==> config.mk <==
export PLATFORM = asap7
export DESIGN_NAME = pckg_framer_flat
export DESIGN_NICKNAME = d
export VERILOG_FILES = /design/src/rtl/pckg_pkg.sv /design/src/rtl/pckg_if.sv /design/src/rtl/pckg_word_asm.sv /design/src/rtl/pckg_framer.sv /design/src/flat_wrapper.sv
export SDC_FILE = /design/constraint.sdc
export NUM_CORES = 1
export LEC_CHECK = 0
export BUFFER_PORTS_ARGS = -buffer_cell BUFx2_ASAP7_75t_R
export CORE_MARGIN = 1.5
export CORE_UTILIZATION = 45
export CORNER = TC
export CTS_BUF_LIST = BUFx2_ASAP7_75t_R
export DETAILED_ROUTE_END_ITERATION = 10
export HOLD_SLACK_MARGIN = 10.0
export PLACE_DENSITY = 0.66
export SLEW_MARGIN = 20
export SYNTH_ARGS = -nofsm -noshare
export SYNTH_HDL_FRONTEND = slang
export SYNTH_HIERARCHICAL = 1
export SYNTH_MINIMUM_KEEP_SIZE = 0
export SYNTH_SLANG_ARGS = --single-unit
==> constraint.sdc <==
# times in ps, capacitances in fF
create_clock -name clk -period 740 [get_ports clk]
set_input_delay 148 -clock clk [delete_from_list [all_inputs] [get_ports clk]]
set_output_delay 148 -clock clk [all_outputs]
set_load 0.5 [all_outputs]
==> src/rtl/pckg_pkg.sv <==
// Shared types and helpers for the packet framer.
// PCKG_CRC8_EN selects the CRC-8 payload checksum instead of XOR.
package pckg_pkg;

    typedef enum logic [2:0] {
        IDLE,
        HDR,
        LEN,
        PAYLOAD,
        CSUM,
        NEXT
    } state_e;

    localparam logic [3:0] HDR_MARK = 4'hF;

    // CRC-8, poly 0x07, MSB-first, one byte per call
    function automatic logic [7:0] crc8_upd(
        input logic [7:0] crc,
        input logic [7:0] data
    );
        logic [7:0] c;
        c = crc ^ data;
        for (int i = 0; i < 8; i++) begin
            c = c[7] ? ((c << 1) ^ 8'h07) : (c << 1);
        end
        return c;
    endfunction

endpackage

==> src/rtl/pckg_if.sv <==
// Framer bus: FIFO read side, channel select, TX word handshake.
// slave = framer, master = control block / FIFOs / transmitter.
interface pckg_if #(
    parameter int NUM_CH     = 3,
    parameter int WORD_BYTES = 3
);
    import pckg_pkg::*;

    localparam int CHW = $clog2(NUM_CH + 1);

    logic                    start;
    logic [NUM_CH-1:0]       rd_en;
    logic [NUM_CH*8-1:0]     fifo_data;
    logic [CHW-1:0]          ch_sel;
    logic                    next;
    logic                    tx_busy;
    logic [WORD_BYTES*8-1:0] data_out;
    logic                    tx_ena;

    modport slave (
        input  start, fifo_data, ch_sel, tx_busy,
        output rd_en, next, data_out, tx_ena
    );

    modport master (
        output start, fifo_data, ch_sel, tx_busy,
        input  rd_en, next, data_out, tx_ena
    );

endinterface

==> src/rtl/pckg_word_asm.sv <==
// Payload word assembler: read strobes, byte-lane capture, ready flag.
// word_o already contains the byte being captured this cycle.
module pckg_word_asm
    import pckg_pkg::*;
#(
    parameter int WORD_BYTES = 3
) (
    input  logic                    clk,
    input  logic                    rst_n,
    input  logic                    en_i,
    input  logic                    take_i,
    input  logic [7:0]              byte_i,
    output logic                    rd_o,
    output logic                    cap_o,
    output logic [WORD_BYTES*8-1:0] word_o,
    output logic                    word_rdy_o
);

    localparam int CW = $clog2(WORD_BYTES + 1);

    logic [CW-1:0]           rd_cnt_q;
    logic [CW-1:0]           cap_cnt_q;
    logic                    rd_d1_q;
    logic [WORD_BYTES*8-1:0] word_q;
    logic [WORD_BYTES*8-1:0] word_d;

    assign rd_o  = en_i && (rd_cnt_q != CW'(WORD_BYTES));
    assign cap_o = rd_d1_q;

    always_comb begin
        word_d = word_q;
        for (int i = 0; i < WORD_BYTES; i++) begin
            if (rd_d1_q && cap_cnt_q == CW'(i)) begin
                word_d[8*i +: 8] = byte_i;
            end
        end
    end

    assign word_o     = word_d;
    assign word_rdy_o = (cap_cnt_q == CW'(WORD_BYTES)) ||
                        (rd_d1_q && cap_cnt_q == CW'(WORD_BYTES - 1));

    always_ff @(posedge clk or negedge rst_n) begin
        if (!rst_n) begin
            rd_cnt_q  <= '0;
            cap_cnt_q <= '0;
            rd_d1_q   <= 1'b0;
            word_q    <= '0;
        end else begin
            rd_d1_q <= rd_o;
            word_q  <= word_d;
            if (take_i) begin
                rd_cnt_q  <= '0;
                cap_cnt_q <= '0;
            end else begin
                if (rd_o)    rd_cnt_q  <= rd_cnt_q + 1'b1;
                if (rd_d1_q) cap_cnt_q <= cap_cnt_q + 1'b1;
            end
        end
    end

endmodule

==> src/rtl/pckg_framer.sv <==
// Packet framer: header, length, payload words, checksum per frame.
// PCKG_CRC8_EN defined: CRC-8 checksum; undefined: XOR checksum.
module pckg_framer
    import pckg_pkg::*;
#(
    parameter int NUM_CH        = 3,
    parameter int WORD_BYTES    = 3,
    parameter int PAYLOAD_WORDS = 10,
    parameter int NODE_ID       = 2
) (
    input  logic    clk,
    input  logic    rst_n,
    pckg_if.slave   bus
);

    localparam int CHW = $clog2(NUM_CH + 1);
    localparam int DW  = WORD_BYTES * 8;

    state_e          state_q, state_d;
    logic [CHW-1:0]  cur_ch_q, cur_ch_d;
    logic [7:0]      wcnt_q, wcnt_d;
    logic [7:0]      csum_q, csum_d, csum_upd;
    logic [DW-1:0]   data_q, data_d;
    logic            tx_ena_q, tx_ena_d;
    logic [7:0]      sel_byte;
    logic [DW-1:0]   asm_word;
    logic            asm_rd, asm_cap, asm_rdy, take, ch_ok;

    assign ch_ok        = 32'(bus.ch_sel) <= NUM_CH;
    assign bus.data_out = data_q;
    assign bus.tx_ena   = tx_ena_q;
    assign bus.next     = (state_q == NEXT);

    always_comb begin
        sel_byte   = '0;
        bus.rd_en  = '0;
        for (int k = 0; k < NUM_CH; k++) begin
            if (cur_ch_q == CHW'(k + 1)) begin
                sel_byte     = bus.fifo_data[8*k +: 8];
                bus.rd_en[k] = asm_rd;
            end
        end
    end

`ifdef PCKG_CRC8_EN
    assign csum_upd = crc8_upd(csum_q, sel_byte);
`else
    assign csum_upd = csum_q ^ sel_byte;
`endif

    pckg_word_asm #(
        .WORD_BYTES (WORD_BYTES)
    ) u_asm (
        .clk        (clk),
        .rst_n      (rst_n),
        .en_i       (state_q == PAYLOAD),
        .take_i     (take),
        .byte_i     (sel_byte),
        .rd_o       (asm_rd),
        .cap_o      (asm_cap),
        .word_o     (asm_word),
        .word_rdy_o (asm_rdy)
    );

    always_comb begin
        state_d  = state_q;
        cur_ch_d = cur_ch_q;
        wcnt_d   = wcnt_q;
        data_d   = data_q;
        tx_ena_d = 1'b0;
        take     = 1'b0;
        csum_d   = asm_cap ? csum_upd : csum_q;
        unique case (state_q)
            IDLE: if (bus.start) state_d = HDR;
            HDR: if (!bus.tx_busy) begin
                cur_ch_d    = ch_ok ? bus.ch_sel : '0;
                data_d      = '0;
                data_d[7:0] = {HDR_MARK, 4'(NODE_ID)};
                tx_ena_d    = 1'b1;
                state_d     = LEN;
            end
            LEN: if (!bus.tx_busy) begin
                data_d   = '0;
                tx_ena_d = 1'b1;
                if (cur_ch_q != '0) begin
                    data_d[7:0] = 8'(PAYLOAD_WORDS);
                    state_d     = PAYLOAD;
                end else begin
                    state_d     = CSUM;
                end
            end
            PAYLOAD: if (asm_rdy && !bus.tx_busy) begin
                data_d   = asm_word;
                tx_ena_d = 1'b1;
                take     = 1'b1;
                if (wcnt_q == 8'(PAYLOAD_WORDS - 1)) begin
                    wcnt_d  = '0;
                    state_d = CSUM;
                end else begin
                    wcnt_d  = wcnt_q + 8'd1;
                end
            end
            CSUM: if (!bus.tx_busy) begin
                data_d      = '0;
                data_d[7:0] = csum_q;
                tx_ena_d    = 1'b1;
                state_d     = NEXT;
            end
            NEXT: begin
                csum_d  = '0;
                state_d = HDR;
            end
            default: state_d = IDLE;
        endcase
    end

    always_ff @(posedge clk or negedge rst_n) begin
        if (!rst_n) begin
            state_q  <= IDLE;
            cur_ch_q <= '0;
            wcnt_q   <= '0;
            csum_q   <= '0;
            data_q   <= '0;
            tx_ena_q <= 1'b0;
        end else begin
            state_q  <= state_d;
            cur_ch_q <= cur_ch_d;
            wcnt_q   <= wcnt_d;
            csum_q   <= csum_d;
            data_q   <= data_d;
            tx_ena_q <= tx_ena_d;
        end
    end

endmodule

==> src/flat_wrapper.sv <==
// flat-port wrapper written by rule: the top's interface ports become plain ports
module pckg_framer_flat import pckg_pkg::*;
#(
    parameter int NUM_CH        = 3,
    parameter int WORD_BYTES    = 3,
    parameter int PAYLOAD_WORDS = 10,
    parameter int NODE_ID       = 2
)
  (clk, rst_n, bus_start, bus_fifo_data, bus_ch_sel, bus_tx_busy, bus_rd_en, bus_next, bus_data_out, bus_tx_ena);
  pckg_if #(.NUM_CH(NUM_CH), .WORD_BYTES(WORD_BYTES)) bus_i ();
  input  logic clk;
  input  logic rst_n;
  input wire logic [$bits(bus_i.start)-1:0] bus_start;
  input wire logic [$bits(bus_i.fifo_data)-1:0] bus_fifo_data;
  input wire logic [$bits(bus_i.ch_sel)-1:0] bus_ch_sel;
  input wire logic [$bits(bus_i.tx_busy)-1:0] bus_tx_busy;
  output wire logic [$bits(bus_i.rd_en)-1:0] bus_rd_en;
  output wire logic [$bits(bus_i.next)-1:0] bus_next;
  output wire logic [$bits(bus_i.data_out)-1:0] bus_data_out;
  output wire logic [$bits(bus_i.tx_ena)-1:0] bus_tx_ena;
  assign bus_i.start = bus_start;
  assign bus_i.fifo_data = bus_fifo_data;
  assign bus_i.ch_sel = bus_ch_sel;
  assign bus_i.tx_busy = bus_tx_busy;
  assign bus_rd_en = bus_i.rd_en;
  assign bus_next = bus_i.next;
  assign bus_data_out = bus_i.data_out;
  assign bus_tx_ena = bus_i.tx_ena;
  pckg_framer #(.NUM_CH(NUM_CH), .WORD_BYTES(WORD_BYTES), .PAYLOAD_WORDS(PAYLOAD_WORDS), .NODE_ID(NODE_ID)) u_core (.clk(clk), .rst_n(rst_n), .bus(bus_i));
endmodule
* Yosys cells after proc, flatten, opt, wreduce, memory -nomap -nowiden
Index checks and enable logic that the tools add are counted.
Word-level totals: register bits 75, output and inout bits 29, logic and storage cells 87, bits of input ports 30
Cells by class: add/subtract/negate cells 3, bitwise operators 2, muxes and demuxes 34, reductions and logical operators 19, equality and inequality tests 19
Operator list (number):
- two-way mux 24 bit | 4
- one-hot mux 24 bit (4 select lines) | 1
- two-way mux 8 bit | 9
- two-way mux 3 bit | 7
- one-hot mux 3 bit (6 select lines) | 1
- != test 2 bit, second input constant | 5
- adder 8 x 1 -> 8 bit, second input constant | 1
- == test 2 bit, second input constant | 4
- == test 8 x 4 -> 1 bit, second input constant | 1
- two-way mux 2 bit | 4
- nonzero test 2 bit | 4
- XOR 8 bit | 1
- == test 3 x 2 -> 1 bit, second input constant | 2
- == test 3 bit, second input constant | 2
- two-way mux 1 bit | 6
- AND reduction 6 bit | 1
- logical AND 1 bit | 5
- AND reduction 5 bit | 1
- adder 2 x 1 -> 2 bit, second input constant | 2
- == test 2 x 1 -> 1 bit, second input constant | 2
- two-way mux 4 bit | 1
- != test 2 x 1 -> 1 bit, second input constant | 2
- AND reduction 2 bit | 2
- nonzero test 4 bit | 1
- 8 further kinds | 8

* Longest topological paths before layout
Gate-level depths: netlist (run 1).
depth in word-level cells 7, mapped depth 11, gate-level depth less buffers 9

* Cells and area by module
Netlist (run 1), hierarchy kept.
By module, submodules not included:
- pckg_framer | sequential area each 17.438 um^2, cells each 284, times used 1, area an instance 38.345 um^2
- pckg_word_asm | sequential area each 10.993 um^2, cells each 119, times used 1, area an instance 19.377 um^2

* Least setup slack after synthesis (run 1)
Ideal clock, no wire load.
kind reg2out, start point register u_core.state_q[1], end point output bus_rd_en[0], slack 352.1 ps, arrival time 239.9 ps, required time 592.0 ps, path buffers 2, cell stages (with the launch flop) 7, cells stage by stage DFFASRHQNx1 > BUFx2 > OR3x1 > INVx1 > BUFx2 > OA21x2 > AND3x1
Between the ends: word-level cells in the longest chain between the ends 3
Ends and longest elaborated chain:
- start: declaration | line pckg_framer.sv:19 | state_e state_q, state_d;
- start signal: assignment | line pckg_framer.sv:126 | state_q <= state_d;
- == test 3 x 2 -> 1 bit | line pckg_framer.sv:56 | .en_i (state_q == PAYLOAD),
- logical AND 1 bit | line pckg_word_asm.sv:27 | assign rd_o = en_i && (rd_cnt_q != CW'(WORD_BYTES));
- via u_core.asm_rd | line pckg_framer.sv:27 | logic asm_rd, asm_cap, asm_rdy, take, ch_ok;
- two-way mux 1 bit | line pckg_framer.sv:38 | if (cur_ch_q == CHW'(k + 1)) begin
- end: declaration | line flat_wrapper.sv:17 | output wire logic [$bits(bus_i.rd_en)-1:0] bus_rd_en;
The timed path passes the listed nets, and every way through them passes these cells.

* Worst setup path after layout (run 1)
start point register u_core.state_q[2], end point output bus_rd_en[2]
Same word-level chain as after synthesis.

==> flow_results.org, run 1 <==
** Outcome
- The run finished with clean final reports.

** Logic synthesis
- A synthesized cell averages 0.1432 um2.
- After synthesis, the share of flip-flops with an asynchronous set or reset is between 90% and 100%.
- The number of different library cells used by synthesis comes to 36.
- Commonest cells post-synth :: DFFASRHQNx1_ASAP7_75t_R, INVx1_ASAP7_75t_R, AO21x1_ASAP7_75t_R
- Area share of the largest cell type after synthesis :: about half
- By area the synthesized netlist is led by DFFASRHQNx1_ASAP7_75t_R, AOI21x1_ASAP7_75t_R, AO21x1_ASAP7_75t_R, OA21x2_ASAP7_75t_R, AND3x1_ASAP7_75t_R.
- In the post-synthesis netlist, the cell with the most instances is DFFASRHQNx1_ASAP7_75t_R.
- After synthesis the netlist holds a flip-flop and latch count of 75.
- Gate count after technology mapping :: 403
- Top FF cell, synth :: DFFASRHQNx1_ASAP7_75t_R
- Sequential elements use 49.25% of the synthesized area.
- Summing every instance area after synthesis gives approximately 58 um2.
- Yosys printed 34 warnings.
- Most area-hungry cell type in the Yosys netlist :: DFFASRHQNx1_ASAP7_75t_R

** Clock network
- The clock reaches the later pin of the worst-skew pair after 66 ps.
- Clock-pin slew was measured on the worst setup and hold paths at between 30 and 40 ps.
- Buffers inserted during clock tree synthesis total 9.
- TritonCTS sink count :: 75
- Post_cts resized :: 0
- Buffers inserted to repair hold after CTS numbered 0.
- CTS root buf :: BUFx2_ASAP7_75t_R
- Post-CTS timing repair inserted 0 buffers for setup.
- TritonCTS clock tree :: done
- Maximum level of the CTS H-tree :: 3
- Clock buffer depth :: 2

** GRT
- First-pass GRT wire length :: 1818 um
- Global routing consumed, over all layers together, under 10% of the routing resources.
- Vias in the first global route :: roughly 3.6k
- Largest net degree at the start of global routing :: 76
- The total overflow left after global routing is 0.

** Timing
- Timing would allow up to roughly 1.9 GHz.
- Tightest Pin Transition :: 198.8 ps
- Final critical-path setup slack :: 217.8 ps
- Total count of max-transition violations in the final report :: 0
- Of the available clock period, the critical path in the final layout requires about 71%.
- Sum Neg Setup Slack :: 0 ps
- The routed design could run at a clock period as short as between 500 and 600 ps.
- Slew margin rel. :: 37.86%
- Setup Viol. Count Final :: 0
- Worst clock skew on the final layout :: approximately 7.0 ps
- Unrepaired setup endpoints after global routing :: false
- The final hold violation count is 0.

** Placed design
- At the placement stage, the worst setup path has a slack of 249.7 ps.
- Count of buffers from port buffering :: 58
- At the end of routability-driven placement, the weighted congestion stood at between 0.5 and 0.6.
- Detailed-placement wirelength estimate :: between 800 and 900 um

** Setup path
- The worst setup path is captured at a primary output.
- Register-to-Register Path Depth :: 7
- The worst register-to-register path begins at u_core/u_asm/cap_cnt_q[1].
- Of all nets on the critical path, the largest fanout is 23.
- Slack of the worst reg-to-reg path :: 245 ps
- FF-to-FF End :: u_core/bus.data_out[18]
- Class of the most critical setup path :: register to primary output
- The worst setup path is launched from a register.
- For the worst setup path, the data arrival time is ~370 ps.
- STA puts the critical path data required time at 592 ps.

** Drt
- The count of nets left with antenna violations once routing finished came out at 0.
- The detailed router placed 3998 vias in this run.
- DR DRC count :: 0
- Avg WL per Cell :: approximately 1.8 um
- Dividing the detail-routed via count by the number of cells gives about 6.6.
- After the first detailed-routing iteration, the DRC count stood at 99.
- For this run, the detailed router's first-pass iteration total came to 4.
- Summed over all layers, the routed wires come to 1093 um.

** Die
- Y dimension of the die :: 14.33 um
- Once the floorplan was initialized, standard cells occupied 46.20% of the core.
- The die covers 205.2 um2.
- # rows :: slightly above 40
- Core area :: 124.9 um2
- 59 I/O pins were placed.
- Measured along the x axis, the die boundary spans 14.33 um.

** Min path
- Counting instances, the worst hold path has a depth of 1.
- Hold path startpoint :: u_core/u_asm/word_q[22]
- The worst hold path belongs to the class register to register.
- The worst hold path terminates at u_core/u_asm/word_q[22].

** Pwr
- Dividing total power by cell area gives a power density of between 7000 and 8000 mW/mm2.
- Max IR drop VDD :: 3.453 mV
- Total Power :: between 500 and 600 uW
- Summed over all cells, the static leakage comes to 45.09 nW.

** Cells and area
- Relative to the synthesized area, the layout overhead comes to 15.94%.
- Share of final-layout standard cells stronger than drive strength 1 :: 26.91%
- The number of antenna diodes in the final layout is 0.
- NumNets Final :: 550

** Job
- Max-cap violations in this run came to 0.
[power breakdown]
part	internal, mW	leakage, nW	switching [mW]	total (mW)
sequential	0.179	13.0	0.0485	0.227
combinational	0.111	31.1	0.125	0.235
clock	0.0150	1.02	0.0411	0.0561
[cell families (layout without fill, tap and decap cells)]
family	after synthesis	after routing	share of synthesized area, %
buffers and inverters	92	140	9.321
other	2	75	0.1516
AO/OA/AOI/OAI	127	127	23.42
flip-flops	75	75	49.25
AND/OR/NAND/NOR	101	101	16.19
XOR/XNOR	6	6	1.667
[stage by stage]
step	area (um2)	cells	hold slack, ps	utilization [%]
floorplan	60.92	476	52.40	-
global placement	65.22	589	55.23	52.20
detailed placement	65.22	589	55.50	52.20
CTS	66.28	604	53.71	53.05
global route	66.92	606	55.20	53.57
finish	66.92	606	53.22	53.57
[placed cells by master (no fill, tap or decap), types with 2 or more instances in the layout]
cell type	n
AND2x2_ASAP7_75t_R	13
AND3x1_ASAP7_75t_R	38
AND4x1_ASAP7_75t_R	11
AO21x1_ASAP7_75t_R	40
AO221x1_ASAP7_75t_R	4
AO32x1_ASAP7_75t_R	2
AOI21x1_ASAP7_75t_R	32
AOI22x1_ASAP7_75t_R	3
BUFx16f_ASAP7_75t_R	2
BUFx2_ASAP7_75t_R	67
BUFx3_ASAP7_75t_R	3
DFFASRHQNx1_ASAP7_75t_R	75
INVx1_ASAP7_75t_R	59
INVx2_ASAP7_75t_R	4
INVx3_ASAP7_75t_R	3
INVx4_ASAP7_75t_R	2
NAND2x1_ASAP7_75t_R	9
NOR2x1_ASAP7_75t_R	5
OA21x2_ASAP7_75t_R	34
OAI21x1_ASAP7_75t_R	7
OR2x2_ASAP7_75t_R	2
OR3x1_ASAP7_75t_R	8
OR4x1_ASAP7_75t_R	10
OR5x1_ASAP7_75t_R	2
TIEHIx1_ASAP7_75t_R	75
XOR2x2_ASAP7_75t_R	5
[flip-flops by register name, summed over array words and instances, names as in the netlist, 2 cells and up]
signal,cells
u_core/u_asm/cap_cnt_q,2
u_core/u_asm/word_q,24
u_core/bus.data_out,24
u_core/state_q,3
u_core/u_asm/rd_cnt_q,2
u_core/csum_q,8
u_core/wcnt_q,8
u_core/cur_ch_q,2
[worst max-delay path by stage]
| stage | start | to | slack [ps] |
|---|---|---|---|
| final | u_core/state_q[2] | bus_rd_en[2] | 218 |
| after global routing | u_core/state_q[2] | bus_rd_en[2] | 204 |
| after CTS | u_core/state_q[2] | bus_rd_en[2] | 220 |
| after detailed placement | u_core/u_asm/cap_cnt_q[1] | u_core/bus.data_out[18] | 250 |
| after global placement | u_core/u_asm/cap_cnt_q[1] | u_core/bus.data_out[19] | 263 |
| after floorplan | u_core/state_q[1] | bus_rd_en[0] | 352 |
[layer usage]
layer / GRT usage (%) / wire, um
M5: 1.770 / 25
M4: 2.701 / 116
M2: 16.26 / 443
M3: 12.12 / 507
M6: 0 / 0
M7: 0 / 0
[critical path, cell delays in order (launching register included)]
cell and delay (ps):
DFFASRHQNx1_ASAP7_75t_R 106, INVx4_ASAP7_75t_R 23, OR3x1_ASAP7_75t_R 40, INVx1_ASAP7_75t_R 12, BUFx3_ASAP7_75t_R 34, OA21x2_ASAP7_75t_R 37
AND3x1_ASAP7_75t_R 25, BUFx2_ASAP7_75t_R 19
[layout make-up]
cell class / count / area (um2)
inverters: 62 / 2.799
well taps: 82 / 2.391
tie cells: 75 / 3.281
flip-flops and latches: 75 / 28.43
repair buffers: 63 / 5.132
multi-input cells: 234 / 23.82
clock buffers: 9 / 0.6561
fillers: 662 / 58.01
clock inverters: 6 / 0.4082
(Power assumes the default switching activity.)
==> inputs of run 2 (changes only) <==
--- a/config.mk
+++ b/config.mk
@@ -12,7 +12,7 @@
 export CTS_BUF_LIST = BUFx2_ASAP7_75t_R
 export DETAILED_ROUTE_END_ITERATION = 10
 export HOLD_SLACK_MARGIN = 10.0
-export PLACE_DENSITY = 0.66
+export PLACE_DENSITY = 0.69
 export SLEW_MARGIN = 20
 export SYNTH_ARGS = -nofsm -noshare
 export SYNTH_HDL_FRONTEND = slang
==> constraint.sdc (replaced) <==
# times in ps, capacitances in fF
create_clock -name clk -period 450 [get_ports clk]
set_input_delay 90 -clock clk [delete_from_list [all_inputs] [get_ports clk]]
set_output_delay 90 -clock clk [all_outputs]
set_load 0.5 [all_outputs]
==> run 2 against run 1 <==
  * Total power increased by 67%
  * Final cell count increased by 0.66%
  * First-iteration DRC count increased by 2.0%
  * Combinational power increased by 76%
  * Die area unchanged
  * Critical path depth decreased by 1
  * Critical path type unchanged
  * Highest routed layer unchanged
==> flow_results.org, run 2 (synthesized netlist as in run 1, its figures left out) <==
** Outcome
- The flow ran to the end, and the final reports show no timing, DRC or antenna violations.

** Pwr
- Net switching is 41.11% of the power.
- Cell internal power was estimated by the tool at 510.5 uW.
- Leak Pwr :: 44.83 nW
- Total Power :: 867.0 uW
- Clock share of power :: 11.1%
- Net switching power of the design :: 356.4 uW
- Across the VDD grid, the largest voltage drop is 6.511 mV.
- Share of total power in combinational logic :: a little under half
- Sequential fraction of design power :: 41.1%
- Dividing total power by cell area gives a power density of approximately 13000 mW/mm2.

** Job
- The tool flagged a number of max-cap violations equal to 0.

** Clock network
- TritonCTS built the clock tree.
- Hold buffers post-CTS :: 0
- TritonCTS sink count :: 75
- CTS clk-pin slew, worst paths :: 38 ps
- CTS root buf :: BUFx2_ASAP7_75t_R
- Maximum level of the CTS H-tree :: 3
- Post_cts resized :: 0
- Clock buffer depth :: 2
- Setup Fix Bufs, Post-CTS :: 0
- Inserted Clock Buffers :: 9
- Worst skew pair latency :: roughly 65 ps

** Drt
- M2 Wirelength :: 467 um
- Summed over all nets, wire length on M3 after detailed routing comes to between 500 and 600 um.
- The count of nets left with antenna violations once routing finished came out at 0.
- After detailed routing, the number of remaining DRC violations is 0.
- The final route contains 4105 vias.
- The first TritonRoute pass finished after 3 iterations.
- After detailed routing, no signal wire sits above M5.
- Dividing the detail-routed via count by the number of cells gives 6.730.
- Summed over all nets, wire length on M4 after detailed routing comes to roughly 100 um.
- Avg WL per Cell :: 1.926 um
- The final layout contains routed wiring with a total length of roughly 1200 um.
- The first routing iteration left 101 violations.

** Timing
- Across all hold checks on the routed design, the worst slack comes to 39.11 ps.
- After layout, the worst path uses a little over nine tenths of the clock period.
- Fmax achieved :: approximately 2.4 GHz
- Setup repair after global routing left no endpoint under its margin.
- In this run the tightest slew margin relative to its limit is 42.36%.
- Clock skew on the completed layout was measured at 6.481 ps.
- Setup total negative slack on the finished layout was measured at 0 ps.
- Setup Viol. Count Final :: 0
- Tightest Pin Transition :: 184.5 ps
- Crit path time final :: 423.8 ps
- Setup slack closes at around 26 ps.
- Total count of max-transition violations in the final report :: 0
- The final hold violation count was 0.

** Setup path
- Setup crit start kind :: register
- Critical Path Slowest Stage Cell :: DFFASRHQNx1_ASAP7_75t_R
- Kind of cell with the highest combined delay on the critical path :: flip-flops
- The largest single stage delay on the critical path is 109 ps.
- For the worst setup path, the data required time is 360 ps.
- STA classifies the critical path endpoint as a primary output.
- Arr. time, crit path :: approximately 330 ps
- The worst register-to-register path begins at u_core/cur_ch_q[1].
- Class of the most critical setup path :: register to primary output
- CP Max Fanout :: 10
- The critical path contains buffers and inverters numbering 3 combined.
- List of cells traversed by the critical path :: INVx4 > OR3x1 > INVx1 > OA21x2 > AND3x1 > BUFx2
- Launch point of the critical path :: u_core/state_q[2]

** Cells and area
- Commonest non-fill, non-tap cells in the layout :: DFFASRHQNx1_ASAP7_75t_R, TIEHIx1_ASAP7_75t_R, BUFx2_ASAP7_75t_R
- At the end of the flow, the number of nets in the layout was roughly 550.
- Post-layout instance count excluding filler cells :: about 600
- In the final layout, the share of cells above drive strength 1 is 27.46%.
- The repair_antennas step left the layout with diodes totalling 0.
- Area growth, synth to finish :: 15.79%

** Die
- The die covers 205.2 um2.
- The die is 14.33 um wide.
- Y dimension of the die :: 14.33 um
- Starting density of the core :: 46.20%
- The floorplan has 41 rows.
- 59 I/O pins were placed.
- The core region is 124.9 um2.

** GRT
- The number of global-route vias before repair was approximately 3.8k.
- First-pass GRT wire length :: approximately 1900 um
- Global routing finished with a remaining overflow of 0.
- Entering global routing, the biggest net connects 41 pins.
- Global routing used 6.951% of the available tracks across all layers.

** Min path
- Hold path startpoint :: bus_ch_sel[1]
- The worst hold path belongs to the class input pin to register.

** Placed design
- Count of buffers from port buffering :: 58
- After legalization and detailed placement, the total HPWL measured approximately 870 um.
- After detailed placement, the design holds a cell count of a little under 600.
- Prior to clock tree synthesis, the placed netlist has a worst setup slack of 99.20 ps.
- At the end of routability-driven placement, the weighted congestion stood at 0.5322.
run 2: cell count changes in the layout (fill, tap and decap cells not counted), sizes merged:
cell	delta
BUF	+7
INV	-3
run 2: power groups by stage:
| stage | logic (mW) | registers, mW | clock network (mW) |
|---|---|---|---|
| after floorplan | 0.378 | 0.343 | 0 |
| after global placement | 0.409 | 0.362 | 0 |
| after detailed placement | 0.413 | 0.363 | 0 |
| after CTS | 0.414 | 0.356 | 0.0968 |
| after global routing | 0.435 | 0.362 | 0.103 |
| final | 0.414 | 0.357 | 0.0960 |
run 2: cell type report:
| cell class | instances | area [um2] |
|---|---|---|
| Clock buffer | 13 | 0.9477 |
| Clock inverter | 3 | 0.1750 |
| Fill cell | 709 | 58.10 |
| Inverter | 62 | 2.799 |
| Multi-Input combinational cell | 234 | 23.82 |
| Sequential cell | 75 | 28.43 |
| Tap cell | 82 | 2.391 |
| Tie cell | 75 | 3.281 |
| Timing Repair Buffer | 66 | 4.986 |
run 2: worst reg2reg max path, delay by kind of cell, from the launching register on:
family | cells | stage delay, ps
AOI/OAI and AO/OA | 5 | 123
and+or+nand+nor | 2 | 63
buffers and inverters | 2 | 69
DFF | 1 | 101
run 2: metrics by stage:
stage	util [%]	area, um2
after global routing	53.50	66.83
final	53.50	66.83
after floorplan	-	60.92
after global placement	52.60	65.71
after CTS	53.50	66.83
after detailed placement	52.60	65.71
run 2: final timing paths:
check | slack (ps) | endpoint | cells after the start
max in group asynchronous | 288 | u_core/u_asm/word_q[2] | 2
worst max register to register | 89 | u_core/bus.data_out[1] | 9
worst max-delay path | 26 | bus_rd_en[0] | 6
worst min-delay path | 39 | u_core/cur_ch_q[1] | 2
min in group asynchronous | 53 | u_core/cur_ch_q[0] | 1
worst min register to register | 52 | u_core/u_asm/word_q[22] | 1
run 2: per-layer routing:
| metal | track usage [%] | vias up |
|---|---|---|
| M1 | - | 1528 |
| M2 | 15.55 | 2322 |
| M3 | 13.88 | 226 |
| M4 | 2.872 | 29 |
| M5 | 1.711 | 0 |
| M6 | 0 | 0 |
| M7 | 0 | - |
==> inputs of run 3 (changes only) <==
--- a/config.mk
+++ b/config.mk
@@ -6,7 +6,7 @@
 export NUM_CORES = 1
 export LEC_CHECK = 0
 export BUFFER_PORTS_ARGS = -buffer_cell BUFx2_ASAP7_75t_R
-export CORE_MARGIN = 1.5
+export CORE_MARGIN = 1
 export CORE_UTILIZATION = 45
 export CORNER = TC
 export CTS_BUF_LIST = BUFx2_ASAP7_75t_R
==> run 3 against run 2 <==
  * Non-clock buffer count unchanged
  * Utilization about the same
  * Global-route usage increased by 0.86 points
  * Hold slack improved by 0.24 ps
  * Critical endpoint is now bus_rd_en[2]
  * Largest cell class unchanged
==> flow_results.org, run 3 (synthesized netlist as in run 1, its figures left out) <==
** Drt
- Count of antenna-violating nets left after detailed routing :: 0
- The final layout contains routed wiring with a total length of around 1100 um.
- Vias after detailed routing :: 3998
- Avg WL per Cell :: 1.811 um
- Via-to-Cell Ratio :: 6.554
- Count of TritonRoute iterations in the first routing pass :: 3
- Iteration-0 DRC count of the detailed router :: 170
- DR DRC count :: 0

** Die
- Chip Width :: 13.33 um
- Area enclosed by the die boundary :: between 150 and 200 um2
- Core area :: between 100 and 150 um2
- After floorplanning, the core was divided into approximately 40 placement rows.
- For this configuration, the core starts out at a cell density of between 40% and 50%.
- I/O pin count :: slightly below 60
- Y dimension of the die :: around 13 um

** Placed design
- Input and output buffers added on the ports amount to 58.
- Post-placement worst setup slack :: approximately 92 ps
- The congestion estimate from routability-driven global placement came to 0.5671.
- Instance area at placement :: around 66 um2
- The HPWL after detailed placement is around 800 um.

** Clock network
- The H-tree was split into 3 levels.
- Hold buffers post-CTS :: 0
- Post-CTS repair changed the size of 0 cells.
- The tree is rooted in a BUFx2_ASAP7_75t_R.
- At the later pin of the worst-skew pair, clock insertion delay measures ~65 ps.
- Once the clock tree was built, the setup fixing pass inserted 0 buffers.
- CTS clk-pin slew, worst paths :: 39 ps
- CTS saw 75 sinks.
- Inserted Clock Buffers :: 9
- TritonCTS clock tree :: done
- Clock buffer depth :: 2

** Timing
- Summed over all failing endpoints, the final setup total negative slack is 0 ps.
- Unrepaired setup endpoints after global routing :: false
- Slew margin rel. :: 48.41%
- For the pin with the worst max-slew slack, the measured transition is ~170 ps.
- Final hold violation count :: 0
- Fmax achieved :: 2.386 GHz
- Tcrit/Tclk final :: 93.13%
- The number of max-slew violations in the final report is 0.
- Setup Viol. Count Final :: 0
- Worst clock skew on the final layout :: 6.977 ps
- Subtracting the final worst setup slack from the clock period gives 419.1 ps.
- The worst path meets setup with about 31 ps of slack.

** Setup path
- CP Max Fanout :: 14
- The worst setup path is captured at a primary output.
- Broken down by cell family, the worst path's largest delay share belongs to flip-flops.
- Peak per-stage delay on the critical path :: 112 ps
- The largest individual stage delay along the critical path comes from the cell DFFASRHQNx1_ASAP7_75t_R.
- STA classifies the critical path startpoint as a register.
- Arr. time, crit path :: 329 ps
- The critical path in this run is classified as register to primary output.
- Buf+Inv Stages, Crit Path :: 2
- Walking the worst path, the cells encountered are OR3x1 > INVx1 > OA21x2 > AND3x1 > BUFx2.
- For the worst setup path, the data required time is approximately 360 ps.

** Cells and area
- At the end of the flow, the number of nets in the layout was 553.
- From synthesis to final layout, the design area changed by 15.76%.
- Post-layout instance area :: 66.82 um2
- Ant. Diodes :: 0
- Share of final-layout standard cells stronger than drive strength 1 :: 27.46%
- Fill cells in the final layout number 677.
- Commonest non-fill, non-tap cells in the layout :: DFFASRHQNx1_ASAP7_75t_R, TIEHIx1_ASAP7_75t_R, BUFx2_ASAP7_75t_R

** Job
- Across the run, the number of max-cap violations was 0.

** Pwr
- Dividing total power by cell area gives a power density of 12930 mW/mm2.
- Power comes to 864.2 uW.
- Across the VDD grid, the largest voltage drop is around 5.1 mV.
- In this run the static leakage power is 44.84 nW.

** GRT
- Global routing finished with a remaining overflow of 0.
- Total global routing track utilization :: 7.811%
- The first global-routing pass estimated approximately 1800 um of wire.
- The number of global-route vias before repair is 3673.
- Largest net degree at the start of global routing :: 76

** Min path
- The min-delay analysis places its worst path in the category input pin to asynchronous set/reset pin.

** Outcome
- Outcome :: finished, final reports clean
run 3: cell types whose count changed in the layout (fill, tap and decap cells not counted):
| cell | before | now |
|---|---|---|
| INVx2_ASAP7_75t_R | 4 | 6 |
| INVx3_ASAP7_75t_R | 1 | 2 |
| BUFx2_ASAP7_75t_R | 71 | 67 |
| INVx4_ASAP7_75t_R | 1 | 2 |
run 3: final timing paths:
check	startpoint	end	slack, ps	cells past startpoint
worst max-delay path	u_core/state_q[0]	bus_rd_en[2]	31	5
min in group clk	bus_ch_sel[0]	u_core/cur_ch_q[0]	40	2
worst min register to register	u_core/u_asm/word_q[22]	u_core/u_asm/word_q[22]	53	1
max in group asynchronous	rst_n	u_core/u_asm/word_q[8]	357	2
worst min-delay path	rst_n	u_core/cur_ch_q[0]	39	2
worst max register to register	u_core/u_asm/cap_o	u_core/wcnt_q[7]	82	8
run 3: where the power goes:
group,internal (mW),switching [mW]
clock network,0.0249,0.0698
registers,0.294,0.0613
logic,0.186,0.228
run 3: layout make-up:
type,instances,area (um2),share of cell area (%)
Sequential cell,75,28.43,42.55
Multi-Input combinational cell,234,23.82,35.65
Timing Repair Buffer,66,4.986,7.462
Tie cell,75,3.281,4.909
Inverter,62,2.799,4.189
Tap cell,82,2.391,3.578
Clock buffer,9,0.6561,0.9819
Clock inverter,7,0.4520,0.6764
run 3: layer usage:
metal  wire length, um  track usage, %
M5                  26           2.389
M7                   0               0
M3                 522           14.80
M6                   0               0
M2                 440           18.75
M4                 116           2.685
run 3: metrics by stage:
step / util (%) / hold WS, ps / instances
2_1_floorplan: - / 52.40 / 476
5_1_grt: 53.48 / 33.02 / 610
4_1_cts: 53.48 / 37.20 / 610
6_report: 53.48 / 39.34 / 610
3_5_place_dp: 52.60 / 55.07 / 594
3_3_place_gp: 52.60 / 53.89 / 594
